==> config.mk <==
export PLATFORM = asap7
export DESIGN_NAME = reduction_accumulator
export DESIGN_NICKNAME = d
export VERILOG_FILES = /design/src/rtl/reduction_pkg.sv /design/src/rtl/reduction_alu.sv /design/src/rtl/reduction_accumulator.sv
export SDC_FILE = /design/constraint.sdc
export NUM_CORES = 1
export LEC_CHECK = 0
export ABC_AREA = 1
export BUFFER_PORTS_ARGS = -buffer_cell BUFx4_ASAP7_75t_R
export CAP_MARGIN = 20
export CORE_ASPECT_RATIO = 0.8
export CORE_UTILIZATION = 65
export CORNER = WC
export DETAILED_ROUTE_END_ITERATION = 16
export PLACE_DENSITY = 0.9
export SKIP_LAST_GASP = 1
export SYNTH_ARGS = -nofsm -noshare
export SYNTH_HDL_FRONTEND = slang
export SYNTH_SLANG_ARGS = --single-unit
==> constraint.sdc <==
# times in ps, capacitances in fF
create_clock -name clk -period 1610 [get_ports clk]
set_input_delay 161 -clock clk [delete_from_list [all_inputs] [get_ports clk]]
set_output_delay 161 -clock clk [all_outputs]
set_load 1 [all_outputs]
==> src/rtl/reduction_pkg.sv <==
// Shared field layout, op codes and state encodings for the reduction datapath
// (used by the selector, router and accumulator stages).
package reduction_pkg;

    localparam int DATA_W = 32;
    localparam int HDR_LO = 32;
    localparam int OP_W   = 2;
    localparam int PORT_W = 3;

    typedef enum logic [1:0] {
        OP_SUM = 2'b00,
        OP_MAX = 2'b01,
        OP_MIN = 2'b10,
        OP_OR  = 2'b11
    } red_op_e;

    typedef enum logic [1:0] {
        ST_IDLE  = 2'b00,
        ST_ACCUM = 2'b01,
        ST_EMIT  = 2'b10
    } red_state_e;

endpackage

==> src/rtl/reduction_alu.sv <==
// Combinational combine step of a reduction: result = op(a, b) on 32-bit unsigned data.
module reduction_alu
    import reduction_pkg::*;
(
    input  logic [1:0]        op_i,
    input  logic [DATA_W-1:0] a_i,
    input  logic [DATA_W-1:0] b_i,
    output logic [DATA_W-1:0] result_o
);

    always_comb begin
        result_o = a_i + b_i;
        case (red_op_e'(op_i))
            OP_SUM:  result_o = a_i + b_i;
            OP_MAX:  result_o = (a_i >= b_i) ? a_i : b_i;
            OP_MIN:  result_o = (a_i <= b_i) ? a_i : b_i;
            OP_OR:   result_o = a_i | b_i;
            default: result_o = a_i + b_i;
        endcase
    end

endmodule

==> src/rtl/reduction_accumulator.sv <==
// Collects one flit per distinct port, folds their data with the first flit's op,
// and emits a single result flit held until the downstream accepts it.
module reduction_accumulator
    import reduction_pkg::*;
#(
    parameter int ValidBitPos = 81,
    parameter int lg_numprocs = 3,
    parameter int FAN_IN      = 6,
    localparam int FlitWidth      = ValidBitPos + 1,
    localparam int FlitChildWidth = FlitWidth + lg_numprocs
) (
    input  logic                      clk,
    input  logic                      rst,
    input  logic [FlitChildWidth-1:0] in,
    input  logic                      in_valid,
    input  logic [PORT_W-1:0]         in_port,
    output logic                      in_ready,
    output logic [FlitChildWidth-1:0] out,
    output logic                      out_valid,
    input  logic                      out_ready,
    output logic [FAN_IN-1:0]         contrib_mask,
    output logic                      dup_err
);

    localparam int HdrW = ValidBitPos - HDR_LO;
    localparam int CntW = lg_numprocs + 1;

    red_state_e                state_q;
    logic [DATA_W-1:0]         acc_q;
    logic [HdrW-1:0]           hdr_q;
    logic [CntW-1:0]           count_q;
    logic [CntW-1:0]           expected_q;
    logic [FAN_IN-1:0]         mask_q;
    logic                      dup_q;
    logic                      out_valid_q;
    logic [FlitChildWidth-1:0] out_q;

    logic [lg_numprocs-1:0] in_children;
    logic                   in_flit_valid;
    logic [HdrW-1:0]        in_hdr;
    logic [DATA_W-1:0]      in_data;
    logic [FAN_IN-1:0]      port_onehot;
    logic                   port_ok;
    logic                   is_dup;
    logic                   accept;
    logic [CntW-1:0]        first_expected;
    logic [CntW-1:0]        count_inc;
    logic [DATA_W-1:0]      alu_res;

    assign in_children   = in[FlitChildWidth-1:FlitWidth];
    assign in_flit_valid = in[ValidBitPos];
    assign in_hdr        = in[ValidBitPos-1:HDR_LO];
    assign in_data       = in[DATA_W-1:0];

    generate
        for (genvar gi = 0; gi < FAN_IN; gi++) begin : g_port_dec
            assign port_onehot[gi] = (in_port == PORT_W'(gi));
        end
    endgenerate

    // Out-of-range ports decode to no bit and are rejected like duplicates.
    assign port_ok        = |port_onehot;
    assign is_dup         = ~port_ok | (|(port_onehot & mask_q));
    assign in_ready       = ~rst & (state_q != ST_EMIT);
    assign accept         = in_valid & in_ready;
    assign first_expected = (in_children == '0) ? CntW'(1) : {1'b0, in_children};
    assign count_inc      = count_q + CntW'(1);

    reduction_alu u_alu (
        .op_i     (hdr_q[HdrW-1 -: OP_W]),
        .a_i      (acc_q),
        .b_i      (in_data),
        .result_o (alu_res)
    );

    always_ff @(posedge clk) begin
        if (rst) begin
            state_q     <= ST_IDLE;
            acc_q       <= '0;
            hdr_q       <= '0;
            count_q     <= '0;
            expected_q  <= '0;
            mask_q      <= '0;
            dup_q       <= 1'b0;
            out_valid_q <= 1'b0;
            out_q       <= '0;
        end else begin
            dup_q <= 1'b0;
            case (state_q)
                ST_IDLE: begin
                    if (accept && in_flit_valid) begin
                        if (!port_ok) begin
                            dup_q <= 1'b1;
                        end else begin
                            acc_q      <= in_data;
                            hdr_q      <= in_hdr;
                            expected_q <= first_expected;
                            count_q    <= CntW'(1);
                            mask_q     <= port_onehot;
                            if (first_expected == CntW'(1)) begin
                                state_q     <= ST_EMIT;
                                out_valid_q <= 1'b1;
                                out_q       <= {lg_numprocs'(1), 1'b1, in_hdr, in_data};
                            end else begin
                                state_q <= ST_ACCUM;
                            end
                        end
                    end
                end
                ST_ACCUM: begin
                    if (accept && in_flit_valid) begin
                        if (is_dup) begin
                            dup_q <= 1'b1;
                        end else begin
                            acc_q   <= alu_res;
                            count_q <= count_inc;
                            mask_q  <= mask_q | port_onehot;
                            if (count_inc == expected_q) begin
                                state_q     <= ST_EMIT;
                                out_valid_q <= 1'b1;
                                out_q       <= {count_inc[lg_numprocs-1:0], 1'b1, hdr_q, alu_res};
                            end
                        end
                    end
                end
                ST_EMIT: begin
                    if (out_ready) begin
                        state_q     <= ST_IDLE;
                        out_valid_q <= 1'b0;
                        out_q       <= '0;
                        mask_q      <= '0;
                    end
                end
                default: state_q <= ST_IDLE;
            endcase
        end
    end

    assign out          = out_q;
    assign out_valid    = out_valid_q;
    assign contrib_mask = mask_q;
    assign dup_err      = dup_q;

endmodule

# --- After elaboration in Yosys (flattened, before gate mapping) ---
# Index checks and enable logic that the tools add are counted.
totals:
  reg_bits: 184
  in_bits: 92
  output_inout_bits: 94
  elab_cells: 104
op_classes:
  n_mux: 49
  n_lt_le_gt_ge: 2
  bitwise: 8
  addsub: 2
  reduce_logical: 14
  eq_ne: 20
op_table:
  columns: ["operator", "count"]
  rows:
  - ["$mux 85", 7]
  - ["$pmux 85 s3", 1]
  - ["$mux 32", 6]
  - ["$pmux 32 s4", 1]
  - ["$pmux 32 s2", 1]
  - ["$add 32x32->32", 1]
  - ["$ge 32x32->1", 1]
  - ["$le 32x32->1", 1]
  - ["$or 32x32->32", 1]
  - ["$mux 6", 5]
  - ["$pmux 6 s3", 1]
  - ["$mux 4", 4]
  - ["$ne 2x2->1 const B", 8]
  - ["$mux 2", 7]
  - ["$reduce_and 6->1", 2]
  - ["$reduce_or 6->1", 2]
  - ["$mux 1", 11]
  - ["$pmux 4 s2", 1]
  - ["$reduce_and 8->1", 1]
  - ["$and 6x6->6", 1]
  - ["$eq 2x2->1 const B", 3]
  - ["$eq 3x1->1 const B", 2]
  - ["$eq 3x2->1 const B", 2]
  - ["$eq 3x3->1 const B", 2]
  - ["other kinds (18)", 23]

# --- Logic depth before layout (Yosys ltp) ---
# Gate-level depths: netlist of the first run.
depth:
  word_depth: 7
  depth_mapped: 16
  mapped_depth_nobuf: 16

# --- Hierarchy ---
# From an unflattened synthesis of the first run, not the netlist that was laid out.
hier_totals:
  cells_unflattened: 2090
  hier_area_um2: 238.252
by_module_without_submodules:
  columns: ["mod", "n_inst", "area_each_um2", "seq_area_each_um2", "cells_each"]
  rows:
  - ["reduction_accumulator", 1, 154.840, 53.071, 1222]
  - ["reduction_alu", 1, 83.412, 0.000, 868]

# --- Worst setup path after synthesis of the first run ---
# No wires, ideal clock.
synth_path:
  path_kind: "input -> register"
  start: "input in[27]"
  end: "register acc_q[9]"
  path_buffers: 2
  setup_slack_ps: 966.0
  cell_stages: 15
  required_ps: 1580.0
  setup_ps: 30.0
  arrival_ps: 614.0
  cell_sequence: "BUFx3 -> XNOR2x1 -> NOR2x1 -> INVx1 -> OAI21x1 -> AOI21x1 -> OAI21x1 -> INVx1 -> AOI21x1 -> INVx3 -> BUFx6f -> OAI21x1 -> AOI21x1 -> OAI21x1 -> AOI21x1"
synth_between:
  elab_chain_len: 6
  word_cells_on_any_way: 8
  classes_between: "order compare (2); mux (6)"
synth_lines:
  columns: ["element", "line", "source"]
  rows:
  - ["start: declaration", "reduction_accumulator.sv:14", "input logic [FlitChildWidth-1:0] in,"]
  - ["$le 32x32->1 or $ge 32x32->1 (tied branches)", "reduction_alu.sv:16, reduction_alu.sv:15", null]
  - ["$mux 32, on equally long branches", "reduction_alu.sv:16, reduction_alu.sv:15", null]
  - ["$pmux 32 s4 *", "reduction_alu.sv:13", "case (red_op_e'(op_i))"]
  - ["$mux 32 *", "reduction_accumulator.sv:112", "if (is_dup) begin"]
  - ["$mux 32 *", "reduction_accumulator.sv:111", "if (accept && in_flit_valid) begin"]
  - ["$pmux 32 s2 *", "reduction_accumulator.sv:89", "case (state_q)"]
  - ["end signal: assignment", "reduction_accumulator.sv:95", "acc_q <= in_data;"]
  - ["end signal: assignment", "reduction_accumulator.sv:115", "acc_q <= alu_res;"]
  - ["end: declaration", "reduction_accumulator.sv:29", "logic [DATA_W-1:0] acc_q;"]
# Every way passes the cells marked *; elsewhere a longest branch is shown, timed or not. The select of a mux whose other input is x is not followed.
# A chain may end at the register's enable or synchronous reset.

# --- Worst setup path in the final report of the first run ---
layout_path:
  start: "register state_q[1]"
  end: "register out_q[76], in the netlist out[76]"
layout_between:
  elab_chain_len: 6
  word_cells_on_any_way: 17
  classes_between: "eq/ne (10); mux (1); bitwise (2); reduce/logical (4)"
layout_lines:
  columns: ["element", "line", "source"]
  rows:
  - ["start: declaration", "reduction_accumulator.sv:28", "red_state_e state_q;"]
  - ["start signal: assignment", "reduction_accumulator.sv:78", "state_q <= ST_IDLE;"]
  - ["start signal: assignment", "reduction_accumulator.sv:101", "state_q <= ST_EMIT;"]
  - ["start signal: assignment", "reduction_accumulator.sv:105", "state_q <= ST_ACCUM;"]
  - ["$ne 2x2->1", "reduction_accumulator.sv:64", "assign in_ready = ~rst & (state_q != ST_EMIT);"]
  - ["$and 1x1->1", "reduction_accumulator.sv:64", null]
  - ["$and 1x1->1", "reduction_accumulator.sv:65", "assign accept = in_valid & in_ready;"]
  - ["$logic_and 1x1->1", "reduction_accumulator.sv:91, reduction_accumulator.sv:111", null]
  - ["$ne 2x2->1 (no source line)", null, null]
  - ["$reduce_and 8->1 (no source line)", null, null]
  - ["end signal: assignment", "reduction_accumulator.sv:103", "out_q <= {lg_numprocs'(1), 1'b1, in_hdr, in_data};"]
  - ["end signal: assignment", "reduction_accumulator.sv:121", "out_q <= {count_inc[lg_numprocs-1:0], 1'b1, hdr_q, alu_res};"]
  - ["end: declaration", "reduction_accumulator.sv:36", "logic [FlitChildWidth-1:0] out_q;"]
# Parallel ways exist; a longest one is shown, timed or not.

==> results, run 1 <==
- The final reports fail on slew limit.
- Using the TritonRoute via totals, the vias-per-cell ratio works out to 7.85.
- The die is 18.1 um tall.
- For this run, the leading register cell type out of synthesis is DFFHQNx1_ASAP7_75t_R.
- Before CTS, the worst setup slack after placement is 640 ps.
- After legalization and detailed placement, the total HPWL measured 3210 um.
- Summing every instance area after synthesis gives 211 sq um.
- The first global-routing pass estimated 7090 um of wire.
- The total nets after synthesis is 1939.
- The proportion of layout cells with a drive suffix above 1 is 26.9%.
- The synthesis warning total is 1.
- In the post-synthesis netlist, the cell with the most instances is INVx1_ASAP7_75t_R.
- The hold buffer count at cts is 0.
- Clock skew on the completed layout was measured at 8.89 ps.
- The CTS tree is built.
- The final number of hold-violating endpoints is 0.
- From synthesis to final layout, the design area changed by 7.89%.
- The minimum clock period after layout is 999 ps.
- The worst-path maximum fanout is 60.
- The run finished, with violations left.
- The CTS clock-pin slew for the worst setup and hold paths is 29 ps.
- The largest net degree at the start of global routing is 97.
- The type of element capturing the critical path is a register.
- After synthesis the netlist holds a flip-flop and latch count of 182.
- The clock net in this run drives a total of 182 sinks.
- The total power per unit cell area is 1350 nW/um^2.
- The full die area is 401 sq um.
- For this run, design rule violations remaining after detail routing come to 0.
- The setup total negative slack is 0 ps.
- For this design, the slowest cell found on the critical path is BUFx5_ASAP7_75t_R.
- Port buffering added 185 buffers.
- Traced cell by cell, the critical path runs through INVx1, NOR2x1, INVx1, AO21x1, NAND3x1, NOR2x1, NAND2x2, BUFx5, OAI21x1, AOI21x1.
- The longest individual stage delay on the worst path is 133 ps.
- The gate count of the mapped netlist is 1846.
- Summed over all instances, the cell type with the most area after synthesis is DFFHQNx1_ASAP7_75t_R.
- The via count of the first global-routing pass is 14700.
- Counting distinct cell types in the post-synthesis netlist gives 40.
- The average detailed-routed wire length per instance is 2.18 um.
- The total length of routed wires is 4390 um.
- The headroom to the max-slew limit is -7.59%.
- The count of pins over their slew limit is 31.
- The total routing usage reported by global routing is 13.4%.
- The final antenna-violating net count is 0.
- The total area inside the core boundary comes to 320 sq um.
- The post-route fraction of the period consumed by the critical path is 62.1%.
- The path type of the worst setup path is reg -> reg.
- In the final layout, flip-flops and latches occupy 53.1 sq um.
- The area share of the largest cell type after synthesis is 25.2%.
- For this run, the top clock speed supported by timing is 1000 MHz.
- Yosys attributes the largest share of cell area to DFFHQNx1_ASAP7_75t_R 25%, AOI21x1_ASAP7_75t_R 14%, OAI21x1_ASAP7_75t_R 12%, NAND2x1_ASAP7_75t_R 6.7%, INVx1_ASAP7_75t_R 5.9%.
- The class of the worst hold path is reg -> reg.
- Setup violations remaining at the end of the flow were counted as 0.
- For this design the static power due to leakage is 3000 nW.
- The insertion delay of the later-clocked pin in the worst-skew pair is 131 ps.
- The sequential element share of the synthesized area is 25.2%.
- Setup repair after global routing left no endpoint under its margin.
- The worst-case vdd ir drop is 0.000837 V.
- The minimum hold slack is 78.6 ps.
- Counting along the longest clock path gives a buffer depth of 2.
- The startpoint class of the critical path is a register.
- The area of the multi-input gates is 130 sq um.
- The number of detailed-routing iterations run before antenna repair is 4.
- The antenna diode instance count is 0.
- At the pin with the least slew margin, the transition time is 344 ps.
- The deepest level of the CTS H-tree is 4.
- Once the floorplan was initialized, standard cells occupied 65.9% of the core.
- The tool flagged a number of max-cap violations equal to 0.
- Once the clock tree was built, the resizer swapped 0 gates to a different size.
- The commonest cells after synthesis are 282 x INVx1_ASAP7_75t_R, 247 x AOI21x1_ASAP7_75t_R, 209 x OAI21x1_ASAP7_75t_R.
- Pin placement for this block handled 186 I/O pins.
- The count of routing violations after the opening detailed-route iteration is 373.
- In this run the post-CTS setup repair buffer count came out at 0.
- Routability-driven placement finished with a final weighted congestion of 0.595.
- The endpoint required time on the critical path is 1710 ps.
- The post-synthesis async set-or-reset flop share is 0%.
- The least setup slack across all paths after layout is 611 ps.
- After filler insertion, the fill cell instance count of the layout stands at 1626.
- Summed over all layers, the global routing overflow is 0.
- The floorplan has 59 rows.
- The mean post-synth cell area is 0.114 sq um.
- The cell sitting at the root of the clock tree is a BUFx4_ASAP7_75t_R.
- The post-layout net count is 1977.
- Data arrives at the worst endpoint at 1099 ps.
- In this run, CTS created clock tree buffers numbering 17.
- The routed layout has 15800 vias.
- The die is 22.1 um wide.
-- per-layer routing --
metal / track usage (%) / wire, um / up-vias
M3: 26.8 / 2110 / 1083
M2: 31.9 / 1600 / 8497
M5: 3.10 / 141 / 0
M1: - / - / 6076
M7: 0 / 0 / -
M4: 3.84 / 539 / 162
M6: 0 / 0 / 0
-- cell families (layout without fill, tap and decap cells) --
logic type                 after synthesis  after routing  share of synthesized area [%]
AOI/OAI and AO/OA                      735            735                           39.7
buffers and inverters                  478            529                           13.0
and+or+nand+nor                        368            368                           16.3
DFF                                    182            182                           25.2
xor gates and xnor gates                48             48                           3.69
adders and majority gates               35             35                           2.21
-- power by group --
part	switching (mW)	total [mW]	internal [mW]
Combinational	0.0533	0.0946	0.0389
Sequential	0.00560	0.120	0.114
Clock	0.0464	0.0927	0.0462
-- worst max-delay path: cells and delay by family, from the launching register on --
family	cells	cell delay, ps
compound gates	3	130
buf+inv	3	240
flops	1	129
simple gates	4	411
-- sequential cells by signal (all words and copies together), names as in the netlist --
register and flops:
contrib_mask 6, count_q 4, dup_err 1, out 85, state_q 2, expected_q 3
hdr_q 49, acc_q 32
-- through the flow --
| step | utilization (%) | instance area [sq um] | power [mW] | std cells |
|---|---|---|---|---|
| after floorplan | - | 211 | 0.203 | 1846 |
| after global placement | 68.9 | 220 | 0.216 | 1983 |
| after detailed placement | 68.9 | 220 | 0.217 | 1983 |
| after CTS | 71.1 | 227 | 0.307 | 2015 |
| after global routing | 71.1 | 227 | 0.316 | 2015 |
| final | 71.1 | 227 | 0.307 | 2015 |
-- path summary, 6_finish.rpt --
path	start	slack [ps]	endpoint	cells after the start
setup / recovery	state_q[1]	611	out[76]	10
hold / removal	out[51]	79	out[51]	1
setup reg to reg	state_q[1]	611	out[76]	10
hold reg to reg	out[51]	79	out[51]	1
-- cells in the final DEF (no fill, tap or decap), types with 55 or more instances in the layout --
cell | synthesis | final
BUFx4_ASAP7_75t_R | 1 | 186
NOR2x1_ASAP7_75t_R | 111 | 111
OAI21x1_ASAP7_75t_R | 209 | 209
INVx1_ASAP7_75t_R | 282 | 278
OA21x2_ASAP7_75t_R | 69 | 69
AOI21x1_ASAP7_75t_R | 247 | 247
OA211x2_ASAP7_75t_R | 55 | 55
AO21x1_ASAP7_75t_R | 88 | 88
NAND2x1_ASAP7_75t_R | 161 | 161
DFFHQNx1_ASAP7_75t_R | 182 | 182
-- final cells by class --
cell class,count,area share [%]
well taps,118,1.51
multi-input cells,1186,57.3
inverters,294,5.80
clock inverters,13,1.28
repair buffers,203,8.98
flip-flops and latches,182,23.3
clock buffers,19,1.76
No activity file was read; power rests on OpenSTA's default activity.
==> run 2: changes to the inputs <==
--- a/config.mk
+++ b/config.mk
@@ -9,10 +9,10 @@
 export BUFFER_PORTS_ARGS = -buffer_cell BUFx4_ASAP7_75t_R
 export CAP_MARGIN = 20
 export CORE_ASPECT_RATIO = 0.8
-export CORE_UTILIZATION = 65
+export CORE_UTILIZATION = 60
 export CORNER = WC
 export DETAILED_ROUTE_END_ITERATION = 16
-export PLACE_DENSITY = 0.9
+export PLACE_DENSITY = 0.84
 export SKIP_LAST_GASP = 1
 export SYNTH_ARGS = -nofsm -noshare
 export SYNTH_HDL_FRONTEND = slang
==> constraint.sdc (replaced) <==
# times in ps, capacitances in fF
create_clock -name clk -period 1000 [get_ports clk]
set_input_delay 100 -clock clk [delete_from_list [all_inputs] [get_ports clk]]
set_output_delay 100 -clock clk [all_outputs]
set_load 1 [all_outputs]
==> results, run 2 (synthesis gave the netlist of run 1 again) <==
- The worst-path maximum fanout is 21.
- The CTS clock-pin slew for the worst setup and hold paths is 30 ps.
- The via count of the first global-routing pass is 14600.
- For this design, the slowest cell found on the critical path is DFFHQNx1_ASAP7_75t_R.
- The flip-flop count of the largest register, all copies and words added is 85.
- In the post-route analysis, the smallest setup slack over all paths is 166 ps.
- The count of pins over their slew limit is 0.
- The filler cells instantiated in the layout total 1813.
- The die width is 23.0 um.
- Leaving out fill and tap cells, the most frequent cell in the layout is INVx1_ASAP7_75t_R.
- Clock skew on the completed layout was measured at 10.6 ps.
- The full die area is 431 sq um.
- Routability-driven placement finished with a final weighted congestion of 0.592.
- The dominant cell type by count on the critical path is NOR2x1_ASAP7_75t_R.
- The transition at the pin with the smallest max-transition slack is 272 ps.
- In this run, flip-flops and latches consume 39.8% of the power.
- The upper clock frequency limit is 1200 MHz.
- The deepest level of the CTS H-tree is 4.
- The number of standard cells in the layout, taps in and fillers out is 2024.
- The total DRC errors in the routed layout is 0.
- The number of gates resized after CTS was 0.
- Once the floorplan was initialized, standard cells occupied 61.2% of the core.
- The clock passes through at most 2 buffers.
- The core area is 344 sq um.
- The number of setup buffers added after CTS is 0.
- The reported leakage power is 3010 nW.
- The number of detailed-routing iterations run before antenna repair is 6.
- The setup total negative slack is 0 ps.
- The count of max-cap constraint violations is 0.
- Cells with a size suffix above 1 make up 27.1% of the layout.
- The count of endpoints failing setup in the final report is 0.
- The post-route fraction of the period consumed by the critical path is 83.4%.
- The total power per unit cell area is 2130 nW/um^2.
- Summed over all layers, the global routing overflow is 0.
- The signal on the critical path passes through INVx4, NOR2x2, NOR2x1, AND3x1, AO21x1, NAND3x1, NOR2x1, NAND2x2, BUFx2, OAI21x1, AOI21x1.
- The area of the multi-input gates is 130 sq um.
- The clock drives 182 sinks.
- The fraction of power consumed by the clock network is 29.1%.
- The die is 18.8 um tall.
- The antenna diode instance count is 0.
- Entering global routing, the biggest net connects 86 pins.
- The path type of the worst setup path is reg -> reg.
- The internal power is 0.312 mW.
- The via density per instance is 7.76.
- In the final design database the tool counted 1982 nets.
- The CTS tree is built.
- The first routing iteration left 219 violations.
- For this run, the share of the core covered by cells in the final layout is 66.0%.
- The number of instances in the placed design is 1992.
- In this run, post-CTS hold repair placed 0 buffers.
- The area occupied by registers is 53.1 sq um.
- The critical path arrival is 937 ps.
- The min-delay analysis places its worst path in the category in -> reg.
- The synthesis-to-finish area growth is 7.81%.
- The number of buffers inserted during clock tree synthesis is 17.
- The pre-CTS worst setup slack is 186 ps.
- The worst pin sits at a relative slew slack of 15.1%.
- The number of ports placed on the die boundary is 186.
- The first-pass GRT wire length is 7120 um.
- The total routing usage reported by global routing is 12.5%.
- The endpoint required time on the critical path is 1103 ps.
- The worst-case vdd ir drop is 0.00137 V.
- STA classifies the critical path startpoint as a register.
- The final number of hold-violating endpoints was 0.
- The placement row count is 61.
- The type of element capturing the critical path is a register.
- The run finished with clean final reports.
- In this run the clock root is driven by a BUFx4_ASAP7_75t_R.
- In this run switching power makes up 34.9% of total power.
- Setup repair after global routing left no endpoint under its margin.
- The count of nets left with antenna violations once routing finished came out at 0.
- For this run, the slowest stage of the critical path takes 126 ps.
- The total length of routed wires is 4430 um.
- The later pin in the worst-skew pair is clocked with a latency of 131 ps.
- Leaving out fill and tap cells, the most frequent cells in the layout are 278 x INVx1_ASAP7_75t_R, 247 x AOI21x1_ASAP7_75t_R, 209 x OAI21x1_ASAP7_75t_R.
- Buffers placed on the I/O ports in this run total 185.
- Combinational logic burns 31.1% of the power.
- The minimum clock period after layout is 834 ps.
- The total number of vias is 15700.
- Dividing the detail-routed wire length by the instance count gives 2.19 um.
- The switching power total is 0.169 mW.
- The half-perimeter wire length after detailed placement is 3270 um.
==> run 2: changes by cell type in the layout (fill, tap and decap cells not counted), sizes merged <==
cell	before	now
BUF	222	227
CKINVDC	7	5
INV	300	302
==> run 2: area by class of cell <==
type | count | share of cell area, %
multi-input cells | 1186 | 57.4
flip-flops and latches | 182 | 23.4
repair buffers | 208 | 9.23
inverters | 294 | 5.80
clock buffers | 19 | 1.58
well taps | 122 | 1.57
clock inverters | 13 | 1.10
==> run 2: final timing paths <==
kind	start	to	slack (ps)	cells after the start
min reg2reg	out[42]	out[42]	77	1
max	state_q[0]	out[41]	166	11
min	in[10]	out[10]	20	3
max reg2reg	state_q[0]	out[41]	166	11
==> run 2: per-stage QoR <==
stage | power [mW] | hold WS (ps) | cell area (sq um)
final | 0.484 | 20.3 | 227
after detailed placement | 0.348 | 78.4 | 221
after CTS | 0.485 | 15.9 | 227
after global routing | 0.498 | 11.2 | 227
after global placement | 0.346 | 78.0 | 221
after floorplan | 0.325 | 75.6 | 211
==> run 2: critical path, delay by kind of cell (launching register included) <==
| kind | cells | cell delay, ps |
|---|---|---|
| simple gates | 6 | 390 |
| buf+inv | 2 | 171 |
| flops | 1 | 126 |
| compound gates | 3 | 107 |
==> run 2: per-layer routing <==
metal	GRT usage [%]	up-vias	share of wire (%)	routed length, um
M1	-	6086	-	-
M2	30.1	8505	38	1700
M3	24.5	959	47	2080
M4	3.65	163	11	489
M5	2.94	2	3.6	158
M6	0	0	0	0
M7	0	-	0	0
==> run 2: power by group through the flow <==
| stage | logic, mW | registers, mW | clock network (mW) |
|---|---|---|---|
| final | 0.151 | 0.193 | 0.141 |
| after global routing | 0.158 | 0.193 | 0.147 |
| after CTS | 0.150 | 0.193 | 0.142 |
| after detailed placement | 0.149 | 0.199 | 0 |
| after global placement | 0.148 | 0.199 | 0 |
| after floorplan | 0.130 | 0.196 | 0 |
==> run 3: changes to the inputs <==
--- a/config.mk
+++ b/config.mk
@@ -9,10 +9,10 @@
 export BUFFER_PORTS_ARGS = -buffer_cell BUFx4_ASAP7_75t_R
 export CAP_MARGIN = 20
 export CORE_ASPECT_RATIO = 0.8
-export CORE_UTILIZATION = 60
+export CORE_UTILIZATION = 54
 export CORNER = WC
 export DETAILED_ROUTE_END_ITERATION = 16
-export PLACE_DENSITY = 0.84
+export PLACE_DENSITY = 0.8
 export SKIP_LAST_GASP = 1
 export SYNTH_ARGS = -nofsm -noshare
 export SYNTH_HDL_FRONTEND = slang
==> constraint.sdc (replaced) <==
# times in ps, capacitances in fF
create_clock -name clk -period 700 [get_ports clk]
set_input_delay 70 -clock clk [delete_from_list [all_inputs] [get_ports clk]]
set_output_delay 70 -clock clk [all_outputs]
set_load 1 [all_outputs]
==> results, run 3 (synthesis gave the netlist of run 1 again) <==
- The detailed router placed 15600 vias in this run.
- The average detailed-routed wire length per instance is 2.19 um.
- Entering global routing, the biggest net connects 81 pins.
- The endpoint required time on the critical path is 790 ps.
- The deepest level of the CTS H-tree is 4.
- The total length of routed wires is 4470 um.
- The initial utilization of the core area, before any placement, comes to 54.5%.
- Global routing used 11.5% of the available tracks.
- The number of detailed-routing iterations run before antenna repair is 4.
- The core area is 387 sq um.
- The flow ran to the end, and the final reports show no timing, DRC or antenna violations.
- The number of sinks on the clock net is 182.
- The antenna diode instance count is 0.
- Routability-driven placement finished with a final weighted congestion of 0.577.
- Setup violations remaining at the end of the flow were counted as 0.
- The reported leakage power is 3080 nW.
- Across the whole layout, storage elements account for 53.1 sq um.
- Power spread over the standard cell area amounts to 3330 nW/um^2.
- The via count of the first global-routing pass is 14600.
- In this run the worst hold path is classified as in -> reg.
- Once detail routing completed, the nets flagged for antenna violations numbered 0.
- After detailed routing, the number of remaining DRC violations is 0.
- The post-layout net count is 1993.
- Clock tree synthesis selected as its root buffer the cell BUFx8_ASAP7_75t_R.
- Post-CTS timing repair inserted 0 buffers for setup.
- The first global-routing pass estimated 7120 um of wire.
- The library cell used most frequently in the layout, excluding fill and tap cells, is INVx1_ASAP7_75t_R.
- In the layout the commonest cells are 278 x INVx1_ASAP7_75t_R, 247 x AOI21x1_ASAP7_75t_R, 209 x OAI21x1_ASAP7_75t_R.
- The number of filler cells placed in the layout is 1998.
- The transition at the pin with the smallest max-transition slack is 269 ps.
- The die width is 24.1 um.
- Buffers inserted during clock tree synthesis total 17.
- The launching element of the worst setup path is state_q[0].
- The upper clock frequency limit is 1540 MHz.
- The die is 19.7 um tall.
- In this run the tool buffered the top-level ports with 185 buffer cells.
- The CTS tree is built.
- The wire length on M3 is 2080 um.
- The final number of hold-violating endpoints was 0.
- The CTS clock-pin slew for the worst setup and hold paths is 22 ps.
- The area of the multi-input gates is 130 sq um.
- The total routed wire length on the M2 layer is 1770 um.
- The maximum number of buffers from clock root to sink is 2.
- For this design the top-level I/O count stands at 186.
- The register with the most flip-flops in the layout has 85 of them.
- The worst-path maximum fanout is 29.
- Across the VDD grid, the largest voltage drop is 0.00466 V.
- The startpoint class of the critical path is a register.
- The critical path is of the reg -> reg type.
- STA classifies the critical path endpoint as a register.
- The insertion delay of the later-clocked pin in the worst-skew pair is 119 ps.
- The post-layout utilization of the core is 59.6%.
- The full die area is 474 sq um.
- The number of gates resized after cts is 0.
- The post-route netlist has 27.5% of its cells at a drive strength greater than 1.
- The maximum clock skew at final layout is 10.1 ps.
- The count of pins over their slew limit is 0.
- The synthesis-to-finish area growth is 9.41%.
- In this run, the number of DRC markers left after iteration 0 of detailed routing was 274.
- The critical path arrival is 738 ps.
- The post-route fraction of the period consumed by the critical path is 92.6%.
- Wire segments on M4 add up to 431 um in the final route.
- The placement row count is 65.
- The minimum clock period after layout is 648 ps.
- The setup total negative slack is 0 ps.
- The worst register-to-register path begins at state_q[0].
- After detailed routing, the number of vias per cell comes to 7.66.
- Setup repair after global routing left no endpoint under its margin.
- Global routing finished with a remaining overflow of 0.
- The origin of the worst min-delay path is in[22].
- The tool flagged a number of max-cap violations equal to 0.
- The hold buffer count at cts is 1.
- Detailed placement ended at an HPWL of 3320 um.
- Measured against its own limit, the worst slew margin works out to 15.9%.
-- run 3: final timing paths --
check / slack (ps) / to / cells past startpoint
worst max-delay path: 52 / out[24] / 11
worst min-delay path: 5 / out[22] / 3
worst max register to register: 52 / out[24] / 11
worst min register to register: 78 / out[52] / 1
-- run 3: layout make-up --
class                   count  area share, %
multi-input cells        1186           56.5
flip-flops and latches    182           23.0
repair buffers            219           9.51
inverters                 294           5.72
clock buffers              24           2.95
well taps                 130           1.64
clock inverters             8          0.639
-- run 3: metal layers --
metal / up-vias / track usage [%] / part of all wire (%)
M4: 167 / 3.24 / 9.6
M5: 2 / 3.31 / 3.9
M3: 903 / 21.7 / 47
M1: 6107 / - / -
M2: 8466 / 27.6 / 40
M6: 0 / 0.239 / 0.20
M7: - / 0.0119 / 0
-- run 3: worst max-delay path, stage by stage, from the launching register on --
cell and delay (ps):
DFFHQNx1_ASAP7_75t_R 123, INVx4_ASAP7_75t_R 50, NOR2x2_ASAP7_75t_R 35, NOR2x1_ASAP7_75t_R 28, AND3x1_ASAP7_75t_R 37, AO21x1_ASAP7_75t_R 43
NAND3x1_ASAP7_75t_R 36, NOR2x1_ASAP7_75t_R 42, NAND2x2_ASAP7_75t_R 36, BUFx3_ASAP7_75t_R 94, AOI21x1_ASAP7_75t_R 46, AOI21x1_ASAP7_75t_R 23
-- run 3: report_power, final --
group	switching, mW	internal [mW]
Sequential	0.0122	0.263
Combinational	0.123	0.0894
Clock	0.108	0.169
-- run 3: stage by stage --
stage	instance area, sq um	total power [mW]	instances	hold slack (ps)	setup slack [ps]
after floorplan	211	0.464	1846	75.6	117
after global placement	222	0.494	2010	77.9	82.9
after detailed placement	222	0.497	2010	78.4	67.6
after CTS	231	0.770	2043	1.88	62.4
after global routing	231	0.789	2043	2.86	28.6
final	231	0.768	2043	4.64	51.9
